[config.mk]
export PLATFORM = asap7
export DESIGN_NAME = sigmoid_arb
export DESIGN_NICKNAME = d
export VERILOG_FILES = /design/src/rtl/sigmoid_pkg.sv /design/src/rtl/sigmoid_lut.sv /design/src/rtl/sigmoid_arb.sv
export SDC_FILE = /design/constraint.sdc
export NUM_CORES = 1
export LEC_CHECK = 0
export ABC_AREA = 0
export BUFFER_PORTS_ARGS = -buffer_cell BUFx3_ASAP7_75t_R
export CORE_MARGIN = 1
export CORE_UTILIZATION = 35
export CORNER = BC
export DETAILED_ROUTE_END_ITERATION = 12
export HOLD_SLACK_MARGIN = 12.0
export PLACE_DENSITY_LB_ADDON = 0.1
export SLEW_MARGIN = 5
export SYNTH_ARGS = -nofsm -noshare
export SYNTH_HDL_FRONTEND = slang
export SYNTH_HIERARCHICAL = 1
export SYNTH_MINIMUM_KEEP_SIZE = 0
export SYNTH_SLANG_ARGS = --single-unit
[constraint.sdc]
# times in ps, capacitances in fF
create_clock -name clk -period 1010 [get_ports clk]
set_input_delay 50.5 -clock clk [delete_from_list [all_inputs] [get_ports clk]]
set_output_delay 50.5 -clock clk [all_outputs]
set_load 1 [all_outputs]
[src/rtl/sigmoid_pkg.sv]
// sigmoid_pkg: shared definitions for the sigmoid arbiter slice.
//   - Q-format constants: operands are signed Q6.10, results unsigned Q0.16
//   - arb_state_e: arbiter FSM states
//   - rsp_t: one response entry {id, y} as held in the output FIFO
package sigmoid_pkg;

    localparam int IN_W     = 16;
    localparam int IN_FRAC  = 10;
    localparam int OUT_W    = 16;

    // Widest requester tag (N_REQ up to 16); narrower tags are zero-extended.
    localparam int ID_MAX_W = 4;

    typedef enum logic [1:0] {
        IDLE  = 2'd0,
        RUN   = 2'd1,
        DRAIN = 2'd2
    } arb_state_e;

    typedef struct packed {
        logic [ID_MAX_W-1:0] id;
        logic [OUT_W-1:0]    y;
    } rsp_t;

endpackage

[src/rtl/sigmoid_lut.sv]
// sigmoid_lut: sigmoid approximation with a combinational address and a
// registered read (y is valid one cycle after x is presented).
// Uses the PLAN piecewise-linear segments, selected from |x|:
//   |x| <  1.0    : 0.25    * |x| + 0.5
//   |x| <  2.375  : 0.125   * |x| + 0.625
//   |x| <  5.0    : 0.03125 * |x| + 0.84375
//   otherwise     : 1.0 (saturates to 0xFFFF)
// Negative inputs use the symmetry sigmoid(-x) = 1 - sigmoid(x).
// Ports:
//   clk  in   rising-edge clock
//   x    in   operand, signed Q6.10
//   y    out  result, unsigned Q0.16, registered
module sigmoid_lut
    import sigmoid_pkg::*;
(
    input  logic             clk,
    input  logic [IN_W-1:0]  x,
    output logic [OUT_W-1:0] y
);

    // Segment breakpoints in Q6.10 and the shifts that turn a Q6.10
    // magnitude times the segment slope into Q0.16.
    localparam logic [IN_W:0] X_ONE  = (IN_W+1)'(1 << IN_FRAC);
    localparam logic [IN_W:0] X_KNEE = (IN_W+1)'((19 << IN_FRAC) >> 3);
    localparam logic [IN_W:0] X_SAT  = (IN_W+1)'(5 << IN_FRAC);
    localparam int SH_SEG1 = 14 - IN_FRAC;
    localparam int SH_SEG2 = 13 - IN_FRAC;
    localparam int SH_SEG3 = 11 - IN_FRAC;

    logic [IN_W:0] x_abs;
    logic [16:0]   y_pos;
    logic [15:0]   y_next;

    always_comb begin
        // One extra bit so that |-32.0| is representable.
        x_abs = x[IN_W-1] ? (~{1'b1, x} + (IN_W+1)'(1)) : {1'b0, x};

        // Each segment's magnitude bound keeps the shifted value inside 17 bits.
        if (x_abs < X_ONE) begin
            y_pos = 17'(x_abs << SH_SEG1) + 17'd32768;
        end else if (x_abs < X_KNEE) begin
            y_pos = 17'(x_abs << SH_SEG2) + 17'd40960;
        end else if (x_abs < X_SAT) begin
            y_pos = 17'(x_abs << SH_SEG3) + 17'd55296;
        end else begin
            y_pos = 17'd65536;
        end

        // y_pos is at least 0.5 here, so 1 - y_pos never underflows.
        if (!x[IN_W-1]) begin
            y_next = y_pos[16] ? 16'hFFFF : y_pos[15:0];
        end else begin
            y_next = 16'(17'd65536 - y_pos);
        end
    end

    always_ff @(posedge clk) begin
        y <= y_next;
    end

endmodule

[src/rtl/sigmoid_arb.sv]
// sigmoid_arb: shares one sigmoid_lut among N_REQ requesters with
// round-robin arbitration and a 2-entry in-order response FIFO.
//
// state | meaning
// ------+---------------------------------------------------------------
// IDLE  | nothing in flight or queued, no grants; waits for en
// RUN   | grants allowed while en=1 and credit is available
// DRAIN | en dropped: no grants, queued results still pop; IDLE when empty
//
// Ports:
//   clk        in   rising-edge clock
//   rst        in   synchronous active-high reset
//   en         in   grant enable; low drains the block
//   req_valid  in   [N_REQ]        per-requester request valid
//   req_ready  out  [N_REQ]        per-requester accept, one-hot or zero
//   req_x      in   [N_REQ*IN_W]   operands, requester i at [i*IN_W +: IN_W]
//   rsp_valid  out  result available
//   rsp_ready  in   consumer accept
//   rsp_id     out  [ID_W]   originating requester
//   rsp_y      out  [OUT_W]  sigmoid result, Q0.16
//   busy       out  high whenever the FSM is not in IDLE
//   stall_cnt  out  [32]         only with SIGMOID_ARB_STATS_EN: saturating
//                                count of RUN cycles with a request but no grant
//   grant_cnt  out  [N_REQ*16]   only with SIGMOID_ARB_STATS_EN: saturating
//                                per-requester accept counters
//
// The LUT implements the package Q formats; IN_W/OUT_W must stay at 16.
module sigmoid_arb
    import sigmoid_pkg::*;
#(
    parameter int N_REQ = 4,
    parameter int IN_W  = 16,
    parameter int OUT_W = 16,
    parameter int ID_W  = $clog2(N_REQ)
) (
    input  logic                  clk,
    input  logic                  rst,
    input  logic                  en,
    input  logic [N_REQ-1:0]      req_valid,
    output logic [N_REQ-1:0]      req_ready,
    input  logic [N_REQ*IN_W-1:0] req_x,
    output logic                  rsp_valid,
    input  logic                  rsp_ready,
    output logic [ID_W-1:0]       rsp_id,
    output logic [OUT_W-1:0]      rsp_y,
    output logic                  busy
`ifdef SIGMOID_ARB_STATS_EN
    ,
    output logic [31:0]           stall_cnt,
    output logic [N_REQ*16-1:0]   grant_cnt
`endif
);

    localparam int             IDX_W   = ID_W + 1;
    localparam logic [ID_W:0]  N_REQ_W = IDX_W'(N_REQ);

    arb_state_e        state;
    arb_state_e        state_next;
    logic [ID_W-1:0]   last_grant;
    logic              inflight;
    logic [ID_W-1:0]   inflight_id;

    logic              grant_found;
    logic [ID_W-1:0]   grant_idx;
    logic              grant_ok;
    logic              grant_any;
    logic [2:0]        credit;

    logic [IN_W-1:0]   lut_x;
    logic [OUT_W-1:0]  lut_y;

    rsp_t              fifo_mem [2];
    logic              fifo_wr_ptr;
    logic              fifo_rd_ptr;
    logic [1:0]        fifo_count;
    rsp_t              fifo_head;
    rsp_t              push_entry;
    logic              push;
    logic              pop;

    // ---------------------------------------------------------------- FSM
    always_ff @(posedge clk) begin
        if (rst) begin
            state <= IDLE;
        end else begin
            state <= state_next;
        end
    end

    always_comb begin
        state_next = state;
        case (state)
            IDLE: begin
                if (en) state_next = RUN;
            end
            RUN: begin
                if (!en) state_next = DRAIN;
            end
            DRAIN: begin
                if (en) begin
                    state_next = RUN;
                end else if (!inflight && (fifo_count == 2'd0)) begin
                    state_next = IDLE;
                end
            end
            default: state_next = IDLE;
        endcase
    end

    assign busy = (state != IDLE);

    // ------------------------------------------------- round-robin picker
    always_comb begin
        logic [ID_W:0] cand;
        grant_found = 1'b0;
        grant_idx   = '0;
        cand        = '0;
        for (int k = 1; k <= N_REQ; k++) begin
            cand = {1'b0, last_grant} + IDX_W'(k);
            if (cand >= N_REQ_W) cand = cand - N_REQ_W;
            if (!grant_found && req_valid[cand[ID_W-1:0]]) begin
                grant_found = 1'b1;
                grant_idx   = cand[ID_W-1:0];
            end
        end
    end

    // Credit counts FIFO slots still free once everything already granted
    // has landed. The pop term lets a full pipeline keep one accept per
    // cycle while the consumer is taking results; it is the only path from
    // rsp_ready to req_ready.
    assign pop      = rsp_valid & rsp_ready;
    assign credit   = 3'd2 + {2'b0, pop} - {2'b0, inflight} - {1'b0, fifo_count};
    assign grant_ok = (state == RUN) && en && (credit != 3'd0);
    assign grant_any = grant_ok && grant_found;

    always_comb begin
        req_ready = '0;
        if (grant_any) req_ready[grant_idx] = 1'b1;
    end

    // ------------------------------------------------------- shared LUT
    always_comb begin
        lut_x = '0;
        for (int i = 0; i < N_REQ; i++) begin
            if (grant_idx == ID_W'(i)) lut_x = req_x[i*IN_W +: IN_W];
        end
    end

    sigmoid_lut u_lut (
        .clk (clk),
        .x   (lut_x),
        .y   (lut_y)
    );

    // The tag travels one cycle alongside the registered LUT read.
    always_ff @(posedge clk) begin
        if (rst) begin
            last_grant  <= ID_W'(N_REQ - 1);
            inflight    <= 1'b0;
            inflight_id <= '0;
        end else begin
            if (grant_any) last_grant <= grant_idx;
            inflight    <= grant_any;
            inflight_id <= grant_idx;
        end
    end

    // -------------------------------------------------- 2-entry out FIFO
    assign push = inflight;

    always_comb begin
        push_entry    = '0;
        push_entry.id = ID_MAX_W'(inflight_id);
        push_entry.y  = lut_y;
    end

    always_ff @(posedge clk) begin
        if (rst) begin
            fifo_mem[0] <= '0;
            fifo_mem[1] <= '0;
            fifo_wr_ptr <= 1'b0;
            fifo_rd_ptr <= 1'b0;
            fifo_count  <= 2'd0;
        end else begin
            if (push) begin
                fifo_mem[fifo_wr_ptr] <= push_entry;
                fifo_wr_ptr           <= ~fifo_wr_ptr;
            end
            if (pop) fifo_rd_ptr <= ~fifo_rd_ptr;
            fifo_count <= fifo_count + {1'b0, push} - {1'b0, pop};
        end
    end

    // The head entry only changes on a pop, so outputs hold under backpressure.
    assign fifo_head = fifo_mem[fifo_rd_ptr];
    assign rsp_valid = (fifo_count != 2'd0);
    assign rsp_id    = rsp_valid ? ID_W'(fifo_head.id) : '0;
    assign rsp_y     = rsp_valid ? fifo_head.y : '0;

    a_fifo_no_overflow: assert property (@(posedge clk) disable iff (rst)
        !(push && !pop && (fifo_count == 2'd2)));

    a_ready_onehot0: assert property (@(posedge clk) disable iff (rst)
        $onehot0(req_ready));

    // -------------------------------------------------------- statistics
`ifdef SIGMOID_ARB_STATS_EN
    always_ff @(posedge clk) begin
        if (rst) begin
            stall_cnt <= '0;
            grant_cnt <= '0;
        end else begin
            if ((state == RUN) && (|req_valid) && !grant_any
                && (stall_cnt != 32'hFFFF_FFFF)) begin
                stall_cnt <= stall_cnt + 32'd1;
            end
            for (int i = 0; i < N_REQ; i++) begin
                if (req_valid[i] && req_ready[i]
                    && (grant_cnt[i*16 +: 16] != 16'hFFFF)) begin
                    grant_cnt[i*16 +: 16] <= grant_cnt[i*16 +: 16] + 16'd1;
                end
            end
        end
    end
`endif

endmodule

# Word level (Yosys, flattened, before mapping)
# Memory sizes are Yosys's and may differ from the RTL's. A register that Yosys moved wholly into a read port is not among the register bits.
# Index checks and enable logic that the tools add are counted.
# Widths: inputs -> output; s select.
[word_totals]
reg_bits = 27
ram_bits = 36
inputBits = 72
out_inout_bits = 24
wordCells = 122
n_memories = 1
[memory_table]
columns = ["name", "depth", "word_bits", "rd", "rd_clocked_by_memory_dff", "wr", "line_no", "text"]
rows = [
  ["fifo_mem", 2, 18, 1, 1, 2, "sigmoid_arb.sv:72", "rsp_t fifo_mem [2];"],
]
[classes]
addsub = 18
magnitude_cmp = 13
eq_ne = 8
n_mux = 50
bitwise = 4
n_reduce_logical = 20
[op_table]
columns = ["op", "n"]
rows = [
  ["$mux 16", 7],
  ["$mux 17", 4],
  ["$add 17x16->17 const B", 3],
  ["$mux 2", 13],
  ["$mux 1", 18],
  ["$mux 18", 1],
  ["$reduce_or 18->1", 1],
  ["$add 17x1->17 const B", 1],
  ["$lt 17x11->1 const B", 1],
  ["$lt 17x12->1 const B", 1],
  ["$lt 17x13->1 const B", 1],
  ["$not 17->17", 1],
  ["$sub 1x16->16 const A", 1],
  ["$lt 2x3->1 const B", 5],
  ["$ge 3x3->1 const B", 4],
  ["$bmux 1 s2", 4],
  ["$logic_and 1x1->1", 8],
  ["$sub 2x1->2 const B", 4],
  ["$add 2x2->3 const B", 2],
  ["$eq 2x2->1 const B", 3],
  ["$logic_not 2->1", 3],
  ["$pmux 2 s3", 1],
  ["$eq 2x1->1 const B", 2],
  ["$logic_not 1->1", 4],
  ["17 further kinds", 20],
]

# Depth between registers and ports, before layout
# Gate-level depths: netlist of run 1.
[depth]
ltp_word = 29
ltp_mapped = 20
depth_no_buf = 14

# Cells and area by module
# The synthesis of run 1 kept the hierarchy.
[modules_own_cells]
columns = ["module", "n_inst", "cells_per_inst", "area_per_inst_um2", "seq_area_each_um2"]
rows = [
  ["sigmoid_arb", 1, 338, 40.182, 13.997],
  ["sigmoid_lut", 1, 235, 28.037, 4.666],
]

# Worst setup path after synthesis of run 1
# Ideal clock, no wire load.
[synth_timing]
path_kind = "flip-flop to flip-flop"
startpoint = "reg last_grant[1]"
endpoint = "reg u_lut.y[9]"
setup_time_ps = 15.2
arrival_time_ps = 463.2
path_slack_ps = 531.6
stages_incl_launch_ff = 18
path_buffers = 3
period_less_slack_ps = 478.4
cell_sequence = "DFFHQNx1 > INVx1 > AO32x1 > AO21x2 > BUFx2 > AND3x1 > OR4x1 > OR5x1 > OR3x2 > BUFx6f > AO221x1 > OR3x2 > OR3x1 > AO32x1 > BUFx6f > AND5x2 > OA211x2 > AOI21x1"
[synth_between]
elab_chain_cells = 29
elab_cells_between_ends = 60
classes_between = "add/sub: 13; order compare: 7; eq/ne: 3; mux: 29; bitwise: 1; reduce/logical: 7"
[synth_rtl]
columns = ["item", "line_no", "text"]
rows = [
  ["from (decl)", "sigmoid_arb.sv:59", "logic [ID_W-1:0] last_grant;"],
  ["from (signal assigned)", "sigmoid_arb.sv:159", "last_grant <= ID_W'(N_REQ - 1);"],
  ["from (signal assigned)", "sigmoid_arb.sv:163", "if (grant_any) last_grant <= grant_idx;"],
  ["$add 2x1->3", "sigmoid_arb.sv:119", "cand = {1'b0, last_grant} + IDX_W'(k);"],
  ["$ge 3x3->1 / $sub 2x1->2 (equally long branches)", "sigmoid_arb.sv:120", "if (cand >= N_REQ_W) cand = cand - N_REQ_W;"],
  ["$mux 2", "sigmoid_arb.sv:120", ""],
  ["$bmux 1 s2", "sigmoid_arb.sv:121", "if (!grant_found && req_valid[cand[ID_W-1:0]]) begin"],
  ["$mux 1 (not written as such)", "sigmoid_arb.sv:121", ""],
  ["$mux 1", "sigmoid_arb.sv:121", ""],
  ["$logic_not 1->1", "sigmoid_arb.sv:121", ""],
  ["$logic_and 1x1->1", "sigmoid_arb.sv:121", ""],
  ["[12 not listed]", "-", ""],
  ["named net lut_x[1]", "sigmoid_arb.sv:69", "logic [IN_W-1:0] lut_x;"],
  ["[2 not listed]", "-", ""],
  ["$mux 17 (*)", "sigmoid_lut.sv:36", "x_abs = x[IN_W-1] ? (~{1'b1, x} + (IN_W+1)'(1)) : {1'b0, x};"],
  ["$add 17x16->17 / $lt 17x13->1 (equally long branches)", "sigmoid_lut.sv:44, sigmoid_lut.sv:43", ""],
  ["$mux 17", "sigmoid_lut.sv:43", "end else if (x_abs < X_SAT) begin"],
  ["$mux 17", "sigmoid_lut.sv:41", "end else if (x_abs < X_KNEE) begin"],
  ["$mux 17 (*)", "sigmoid_lut.sv:39", "if (x_abs < X_ONE) begin"],
  ["$sub 1x16->16 / $mux 16 (equally long branches)", "sigmoid_lut.sv:53, sigmoid_lut.sv:51", ""],
  ["$mux 16 (*)", "sigmoid_lut.sv:50", "if (!x[IN_W-1]) begin"],
  ["named net u_lut.y_next[9]", "sigmoid_lut.sv:32", "logic [15:0] y_next;"],
  ["to (signal assigned)", "sigmoid_lut.sv:58", "y <= y_next;"],
  ["to (decl)", "sigmoid_lut.sv:18", "output logic [OUT_W-1:0] y"],
]
# The timed path passes the listed nets; every way through them passes the cells marked *. The select of a mux whose other input is x is not followed.
# A chain may end at the register's enable or synchronous reset.

# Worst setup path in the final report of run 1
[layout_timing]
startpoint = "reg last_grant[1]"
endpoint = "reg u_lut.y[12]"
[layout_between]
elab_chain_cells = 29
elab_cells_between_ends = 60
classes_between = "add/sub: 13; order compare: 7; eq/ne: 3; mux: 29; bitwise: 1; reduce/logical: 7"
[layout_rtl]
columns = ["item", "line_no"]
rows = [
  ["$add 2x1->3", "sigmoid_arb.sv:119"],
  ["$ge 3x3->1 / $sub 2x1->2 (equally long branches)", "sigmoid_arb.sv:120"],
  ["$mux 2", "sigmoid_arb.sv:120"],
  ["$bmux 1 s2", "sigmoid_arb.sv:121"],
  ["$mux 1 (not written as such)", "sigmoid_arb.sv:121"],
  ["$mux 1", "sigmoid_arb.sv:121"],
  ["$logic_not 1->1", "sigmoid_arb.sv:121"],
  ["$logic_and 1x1->1", "sigmoid_arb.sv:121"],
  ["[12 not listed]", "-"],
  ["named net lut_x[15]", "sigmoid_arb.sv:69"],
  ["[2 not listed]", "-"],
  ["$mux 17", "sigmoid_lut.sv:36"],
  ["$lt 17x13->1 / $add 17x16->17 (equally long branches)", "sigmoid_lut.sv:43, sigmoid_lut.sv:44"],
  ["$mux 17", "sigmoid_lut.sv:43"],
  ["$mux 17", "sigmoid_lut.sv:41"],
  ["$mux 17", "sigmoid_lut.sv:39"],
  ["$sub 1x16->16 / $mux 16 (equally long branches)", "sigmoid_lut.sv:53, sigmoid_lut.sv:51"],
  ["$mux 16 (*)", "sigmoid_lut.sv:50"],
  ["named net u_lut.y_next[12]", "sigmoid_lut.sv:32"],
]
# Marked as above.

==> results of run 1 <==
routing by layer:
metal,global-route usage [%],wire length [um],vias up
M7,0,0,-
M5,3.14,83,0
M2,15.1,593,2805
M4,2.34,109,69
M6,0,0,0
M1,-,-,2182
M3,14.1,724,277
registers in the layout, summed over array words and instances, names as in the netlist, named ones only:
register / count
fifo_rd_ptr: 1
inflight: 1
last_grant: 2
inflight_id: 2
fifo_wr_ptr: 1
state: 2
fifo_count: 2
u_lut/y: 16
fifo_mem: 36
synthesized netlist by cell type:
| master | n | area [um^2] |
|---|---|---|
| XOR2x2 | 7 | 1.12 |
| AO22x1 | 37 | 4.86 |
| OR2x2 | 5 | 0.437 |
| NOR2x1 | 7 | 0.612 |
| AO31x2 | 5 | 1.17 |
| OR3x2 | 2 | 0.204 |
| OA22x2 | 2 | 0.292 |
| AO21x2 | 1 | 0.102 |
| BUFx4f | 1 | 0.117 |
| AOI221x1 | 3 | 0.612 |
| AND5x1 | 1 | 0.117 |
| OR4x1 | 24 | 2.45 |
| AND5x2 | 1 | 0.292 |
| AO221x1 | 6 | 0.875 |
| INVx1 | 76 | 3.32 |
| BUFx6f | 6 | 0.875 |
| AND2x2 | 21 | 1.84 |
| AOI211x1 | 5 | 0.875 |
| OR3x1 | 20 | 1.75 |
| OR5x1 | 1 | 0.117 |
| OA211x2 | 31 | 3.62 |
| AOI21x1 | 14 | 1.63 |
| NOR3x1 | 6 | 0.962 |
| AO211x2 | 1 | 0.233 |
| BUFx3 | 3 | 0.262 |
| AO32x1 | 6 | 0.700 |
| DFFHQNx1 | 64 | 18.7 |
| AND4x2 | 1 | 0.117 |
| OAI21x1 | 8 | 0.933 |
| OA31x2 | 2 | 0.437 |
| AO21x1 | 23 | 2.01 |
| OA21x2 | 16 | 1.63 |
| AND3x1 | 84 | 7.35 |
| NAND2x1 | 33 | 2.89 |
| AND4x1 | 5 | 0.510 |
| XNOR2x2 | 11 | 1.76 |
| BUFx2 | 34 | 2.48 |
cells by family after synthesis:
logic type / Yosys count / share of synthesized area, %
AOI/OAI and AO/OA: 160 / 29.3
xor gates and xnor gates: 18 / 4.23
buffers and inverters: 120 / 10.3
DFF: 64 / 27.4
and+or+nand+nor: 211 / 28.8
report_power, final:
| group | internal, mW | total (mW) | switching [mW] |
|---|---|---|---|
| Clock | 0.0390 | 0.0723 | 0.0332 |
| Combinational | 0.0756 | 0.161 | 0.0849 |
| Sequential | 0.117 | 0.122 | 0.00488 |
critical path: stages, from the launching register on:
cell and delay [ps]:
DFFHQNx1 53, INVx1 19, AO21x1 18, AOI221x1 103
AND3x1 35, OR4x1 94, INVx1 106, AO21x1 30
AOI221x1 16, AND3x1 35, AO21x1 31, AOI221x1 25
AND5x2 43, AOI211x1 23, AOI21x1 14
final timing paths:
kind                 start         endpoint  slack (ps)  cells after the start
max          last_grant[1]      u_lut/y[12]         337                     14
min                     en         state[1]          18                      3
max reg2reg  last_grant[1]      u_lut/y[12]         337                     14
min reg2reg    u_lut/y[14]  fifo_mem[1][14]          40                      2
through the flow:
| step | hold WS (ps) | setup slack [ps] |
|---|---|---|
| after CTS | 16.0 | 342 |
| after global routing | 14.6 | 305 |
| final | 17.7 | 337 |
| after global placement | 42.1 | 345 |
| after floorplan | 41.5 | 532 |
| after detailed placement | 42.6 | 335 |
area by class of cell:
cell class / instances / area (um^2) / share of cell area [%]
clock inverter: 1 / 0.0729 / 0.0937
inverter: 76 / 3.32 / 4.27
tap: 102 / 2.97 / 3.82
timing repair buffer: 96 / 8.57 / 11.0
sequential: 64 / 18.7 / 24.0
clock buffer: 15 / 1.69 / 2.17
multi-input combinational: 389 / 42.5 / 54.6
==> results.json, run 1 <==
{
  "clk_pin_slew_ps": 15,
  "final.fill_count": 1018,
  "port_buffers": 95,
  "dp_hpwl_um": 1150,
  "syn_to_final_growth_pct": 14.0,
  "syn-instance-count": 573,
  "dieWidth_um": 16.0,
  "grt_pass1_wl_um": 2430,
  "dr.pass1.iters": 4,
  "viasPerCell": 7.18,
  "synth_nets": 645,
  "syn_area_per_cell_um2": 0.119,
  "setup.worst_path.start_class": "flop",
  "final_common_cell": "BUFx3",
  "drt_iter0_markers": 142,
  "status": "finished, final reports clean",
  "slew_viol_final": 0,
  "setup_violations": 0,
  "path_class": "flop to flop",
  "drc": 0,
  "hold_violations": 0,
  "fin_util_pct": 40.6,
  "fmax_mhz": 1490,
  "layout_common_cells": "BUFx3, AND3x1, INVx1, DFFHQNx1, AO22x1",
  "cts_hold_buf": 0,
  "cts_tree": "done",
  "grt_start_max_net_pins": 37,
  "vias": 5333,
  "final_cell_count_no_fill": 743,
  "grt_pass1_vias": 5018,
  "drive_above_1_share_pct": 34.0,
  "rsz0062_at_grt": "false",
  "yosysSeqAreaShare_pct": 27.4,
  "row_count": 51,
  "crit_path_end_kind": "flop",
  "clockBufferDepth": 2,
  "slew_headroom_pct": 26.2,
  "die_y_um": 16.0,
  "min_path_type": "input port to flop",
  "wl_um": 1510,
  "diodes": 0,
  "dp.cells": 727,
  "crit_required_ps": 1045,
  "grt_overflow_total": 0,
  "fin_total_pwr_uw": 355,
  "io_pins": 96,
  "grt.total_usage_pct": 7.10,
  "post-route-period-util_pct": 66.6,
  "cts_root_buffer": "BUFx4",
  "clkSinkCount": 64,
  "die_area_um2": 255,
  "cts_buffers": 9,
  "period_needed_ps": 673,
  "crit_fanout": 33,
  "clk_latency_ps": 45,
  "nets": 708,
  "fin_area_um2": 77.8,
  "power.leakage_nw": 50.4,
  "drtAntennaViolNets": 0,
  "cts_setup_buffers": 0,
  "cap_viol_max_count": 0,
  "tightest_slew_ps": 236,
  "dpl_cell_area_um2": 76.0,
  "wl_per_cell_um": 2.03,
  "floorplan.initialDensity_pct": 35.6,
  "syn-cell-area_um2": 68.2,
  "ir_drop_v": 0.00110,
  "cp.arrival_ps": 708,
  "gp_congestion": 0.567,
  "cts_resized": 0,
  "core-area_um2": 192,
  "power_density_nw_per_um2": 4560,
  "yosysUniqueCellTypes": 37,
  "synth_seq_cells": 64,
  "skew_ps": 2.24,
  "htree_levels": 3,
  "setup-tns-final_ps": 0,
  "yosysWarnings": 33
}
Note: power is estimated with default switching activity, not from simulation.
==> inputs of run 2 (changes only) <==
- ABC_AREA: 0 -> 1
- clock period: 1010 -> 600 ps (I/O delays scaled with it)
==> results.json, run 2 <==
{
  "drive_above_1_share_pct": 28.3,
  "grt.total_usage_pct": 6.46,
  "final_common_cell": "INVx1",
  "status": "finished, final reports clean",
  "fmax_mhz": 1760,
  "port_buffers": 95,
  "crit_required_ps": 637,
  "cts_tree": "done",
  "final_cell_count_no_fill": 986,
  "crit_path_end_kind": "flop",
  "ir_drop_v": 0.00337,
  "setup-tns-final_ps": 0,
  "viasPerCell": 6.00,
  "slowest_delay_ps": 60,
  "slew_headroom_pct": 27.6,
  "period_needed_ps": 567,
  "rsz0062_at_grt": "false",
  "vias": 5918,
  "layout_common_cells": "INVx1, BUFx3, NOR2x1, NAND2x1, NOR3x1",
  "largest_reg_flops": 36,
  "min_path_type": "input port to flop",
  "synth-async-reset-ratio_pct": 0,
  "yosysWarnings": 33,
  "htree_levels": 3,
  "wl_per_cell_um": 1.69,
  "grt_start_max_net_pins": 37,
  "holdPathStages": 5,
  "power_density_nw_per_um2": 10500,
  "dp_hpwl_um": 1410,
  "synth_common_cells": "INVx1, NOR2x1, NAND2x1",
  "row_count": 58,
  "floorplan.initialDensity_pct": 35.9,
  "cts_buffers": 9,
  "critical_path_buf_inv_count": 5,
  "setup.worst_path.start_class": "flop",
  "cap_viol_max_count": 0,
  "power.leakage_nw": 62.4,
  "die_y_um": 18.0,
  "io_pins": 96,
  "synth_seq_cells": 64,
  "clk_pin_slew_ps": 17,
  "drc": 0,
  "cp_slowest_cell": "DFFHQNx2",
  "cts_root_buffer": "BUFx4",
  "tightest_slew_ps": 232,
  "yosysSeqAreaShare_pct": 20.8,
  "gp_congestion": 0.549,
  "slew_viol_final": 0,
  "yosysUniqueCellTypes": 32,
  "cp.arrival_ps": 604,
  "synth_nets": 849,
  "cp.depth": 29,
  "skew_ps": 3.09,
  "diodes": 0,
  "fin_util_pct": 40.0,
  "dieWidth_um": 18.0,
  "crit_fanout": 11,
  "synth_top_area_share_pct": 20.8,
  "setup_violations": 0,
  "clockBufferDepth": 2,
  "final.setup.worst_slack_ps": 33.0,
  "cts_setup_buffers": 0,
  "post-route-period-util_pct": 94.5,
  "syn_area_per_cell_um2": 0.115,
  "nets": 937,
  "grt_pass1_vias": 6012,
  "clkSinkCount": 64,
  "pre_cts_ws_ps": 1.68,
  "synth_area_leaders": "DFFHQNx1, NOR3x1, INVx1",
  "syn_to_final_growth_pct": 11.5,
  "wl_um": 1670,
  "dp.cells": 966,
  "grt_pass1_wl_um": 2810,
  "hold_violations": 0,
  "syn-cell-area_um2": 89.6,
  "core-area_um2": 249,
  "die_area_um2": 324,
  "path_class": "flop to flop",
  "drtAntennaViolNets": 0,
  "largest_register": "fifo_mem",
  "clk_latency_ps": 46,
  "top_regs": "fifo_mem: 36 flops, u_lut/y: 16 flops",
  "synth_top_cell_by_area": "DFFHQNx1",
  "drt_iter0_markers": 65,
  "synth_most_common_cell": "INVx1",
  "dr.pass1.iters": 3,
  "reg2regPathDepth": 29,
  "syn-instance-count": 777,
  "cp_top_family": "simple AND/OR/NAND/NOR gates",
  "grt_overflow_total": 0,
  "synth_top_flop_cell": "DFFHQNx1"
}
==> run 2: changes by cell type after synthesis, moves of 36 or more <==
cell / before / now
NOR3x1: 6 / 67
AND3x1: 84 / 5
AO22x1: 37 / 0
NAND2x1: 33 / 83
INVx1: 76 / 173
OAI21x1: 8 / 44
NOR2x1: 7 / 85
==> run 2: area by class of cell <==
type | instances | area [um^2]
Clock buffer | 14 | 1.94
Clock inverter | 2 | 0.175
Fill cell | 1302 | 150
Inverter | 177 | 7.86
Multi-Input combinational cell | 497 | 57.5
Sequential cell | 64 | 18.7
Tap cell | 116 | 3.38
Timing Repair Buffer | 116 | 10.4
==> run 2: timing repair <==
action | CTS | global route
hold endpoints to repair | 7 | 0
hold buffers | 4 | 0
setup endpoints to repair | 0 | 10
gates resized for setup | 0 | 3
==> run 2: logic make-up (layout without fill, tap and decap cells) <==
group | Yosys count | after routing | synth area share [%]
AND/OR/NAND/NOR | 317 | 317 | 40.4
buffers and inverters | 216 | 309 | 15.1
AO/OA/AOI/OAI | 161 | 161 | 20.3
flip-flops | 64 | 64 | 20.8
XOR/XNOR | 19 | 19 | 3.40
==> run 2: worst reg2reg max path: cells and delay by family, from the launching register on <==
kind,cells,stage delay (ps)
XOR/XNOR,1,32
flip-flops,1,60
AO/OA/AOI/OAI,3,44
AND/OR/NAND/NOR,20,316
buffers and inverters,5,106
==> run 2: metal layers <==
metal	global-route usage, %	wire, um
M2	15.3	744
M6	0	0
M4	2.01	101
M5	1.32	28
M3	12.8	793
M7	0	0
==> run 2: worst paths after layout <==
path / startpoint / end / slack, ps
hold / removal: rsp_ready / fifo_count[0] / 18
hold reg to reg: u_lut/y[9] / fifo_mem[0][9] / 43
setup reg to reg: last_grant[0] / u_lut/y[14] / 33
setup / recovery: last_grant[0] / u_lut/y[14] / 33
==> run 2: per-stage QoR <==
| stage | hold WS (ps) | power (mW) | area (um^2) |
|---|---|---|---|
| 2_1_floorplan | 34.1 | 0.873 | 89.6 |
| 3_3_place_gp | 42.4 | 0.916 | 97.4 |
| 4_1_cts | 17.1 | 1.06 | 99.8 |
| 3_5_place_dp | 43.0 | 0.920 | 97.4 |
| 6_report | 18.4 | 1.05 | 99.9 |
| 5_1_grt | 15.7 | 1.10 | 99.9 |
==> run 2: where the power goes <==
group	switching [mW]	internal, mW
logic	0.438	0.248
registers	0.0104	0.212
clock network	0.0599	0.0831
total	0.508	0.544
==> inputs of run 3 (changes only) <==
- ABC_AREA: 1 -> unset
- MAX_ROUTING_LAYER: unset -> M5
- TNS_END_PERCENT: unset -> 50
==> results.json, run 3 (synthesis results as in run 1) <==
{
  "status": "finished, final reports clean",
  "p_int_uw": 412,
  "wl_m3_um": 764,
  "dr.pass1.iters": 4,
  "slew_viol_final": 0,
  "fmax_mhz": 1850,
  "skew_ps": 2.57,
  "port_buffers": 95,
  "grt.total_usage_pct": 9.31,
  "ir_drop_v": 0.00191,
  "diodes": 0,
  "post-route-period-util_pct": 89.9,
  "nets": 719,
  "top_regs": "fifo_mem: 36 flops, u_lut/y: 16 flops",
  "vias": 5337,
  "power_frac_comb_pct": 43.7,
  "die_area_um2": 255,
  "wl_per_cell_um": 2.02,
  "grt_pass1_wl_um": 2460,
  "setup.worst_path.start_class": "flop",
  "final_cell_count_no_fill": 753,
  "htree_levels": 3,
  "wl_m4_um": 95,
  "cts_tree": "done",
  "wl_m2_um": 604,
  "cp.arrival_ps": 577,
  "largest_register": "fifo_mem",
  "drc": 0,
  "drive_above_1_share_pct": 35.0,
  "drtAntennaViolNets": 0,
  "swShare_pct": 33.6,
  "cts_setup_buffers": 0,
  "row_count": 51,
  "setup_violations": 0,
  "seqPwrFrac_pct": 33.1,
  "holdWs_ps": 14.4,
  "drt_iter0_markers": 132,
  "die_y_um": 16.0,
  "syn_to_final_growth_pct": 15.6,
  "power_density_nw_per_um2": 7870,
  "clkPwrFrac_pct": 23.1,
  "dp.cells": 733,
  "hold_violations": 0,
  "crit_required_ps": 637,
  "switching_power_uw": 208,
  "clockBufferDepth": 2,
  "slowest_delay_ps": 62,
  "dp_hpwl_um": 1170,
  "core-area_um2": 192,
  "cap_viol_max_count": 0,
  "grt_pass1_vias": 5140,
  "crit_fanout": 27,
  "min_path_type": "input port to flop",
  "clkSinkCount": 64,
  "tightest_slew_ps": 226,
  "crit_path_end_kind": "flop",
  "viasPerCell": 7.09,
  "cts_root_buffer": "BUFx4",
  "power.leakage_nw": 51.3,
  "period_needed_ps": 540,
  "rsz0062_at_grt": "false",
  "gp_congestion": 0.595,
  "floorplan.initialDensity_pct": 35.6,
  "grt_overflow_total": 0,
  "clk_pin_slew_ps": 15,
  "wl_um": 1520,
  "slew_headroom_pct": 29.5,
  "largest_reg_flops": 36,
  "cp_slowest_cell": "AO221x1",
  "final_common_cell": "BUFx3",
  "io_pins": 96,
  "fin_util_pct": 41.1,
  "holdPathStages": 3,
  "critical_path.cell_chain": "AND2x2, AO21x1, AO221x1, BUFx3, AND3x1, OR4x1, OR4x1, OR3x2, AO221x1, OR3x2, OR3x1, AO32x1, AND5x2, OA211x2, AOI21x1",
  "dieWidth_um": 16.0,
  "grt_start_max_net_pins": 37,
  "clk_latency_ps": 45,
  "path_class": "flop to flop",
  "cts_buffers": 9,
  "setup-tns-final_ps": 0,
  "layout_common_cells": "BUFx3, AND3x1, INVx1, DFFHQNx1, AO22x1",
  "reg2regPathDepth": 15
}
==> run 3: power groups by stage <==
stage	clock network (mW)	logic, mW	registers, mW
finish	0.144	0.271	0.206
global placement	0	0.270	0.211
global route	0.150	0.284	0.206
floorplan	0	0.242	0.209
CTS	0.145	0.272	0.206
detailed placement	0	0.271	0.211
==> run 3: metal layers <==
| layer | vias up | share of wire [%] | track usage (%) |
|---|---|---|---|
| M1 | 2203 | - | - |
| M2 | 2837 | 40 | 15.6 |
| M3 | 237 | 50 | 15.0 |
| M4 | 60 | 6.3 | 1.98 |
| M5 | 0 | 3.6 | 2.13 |
| M6 | 0 | 0 | - |
| M7 | - | 0 | - |
==> run 3: metrics by stage <==
stage          power [mW]  worst slack, ps  instance area (um^2)
3_5_place_dp        0.483             57.0                  76.4
2_1_floorplan       0.452              122                  68.2
6_report            0.620             60.4                  78.8
5_1_grt             0.640             40.6                  78.8
4_1_cts             0.623             62.4                  78.8
3_3_place_gp        0.481             63.5                  76.4
==> run 3: worst paths after layout <==
check	start	end	slack (ps)
max reg2reg	last_grant[1]	u_lut/y[9]	60
min reg2reg	inflight_id[0]	fifo_mem[0][16]	40
min	rst	last_grant[1]	14
max	last_grant[1]	u_lut/y[9]	60
==> run 3: timing repair <==
item | 4_1_cts | 5_1_grt
hold buffers | 5 | 0
hold endpoints to repair | 3 | 0
resized for setup | 0 | 0
==> run 3: layout make-up <==
class	count	area, um^2
fill	976	113
sequential	64	18.7
inverter	76	3.32
tap	102	2.97
multi-input combinational	389	42.5
timing repair buffer	107	9.29
clock buffer	15	2.08
==> run 3: critical path, delay by kind of cell (launching register included) <==
family          cells  cell delay [ps]
buf+inv             1               37
flops               1               52
compound gates      6              184
simple gates        8              250
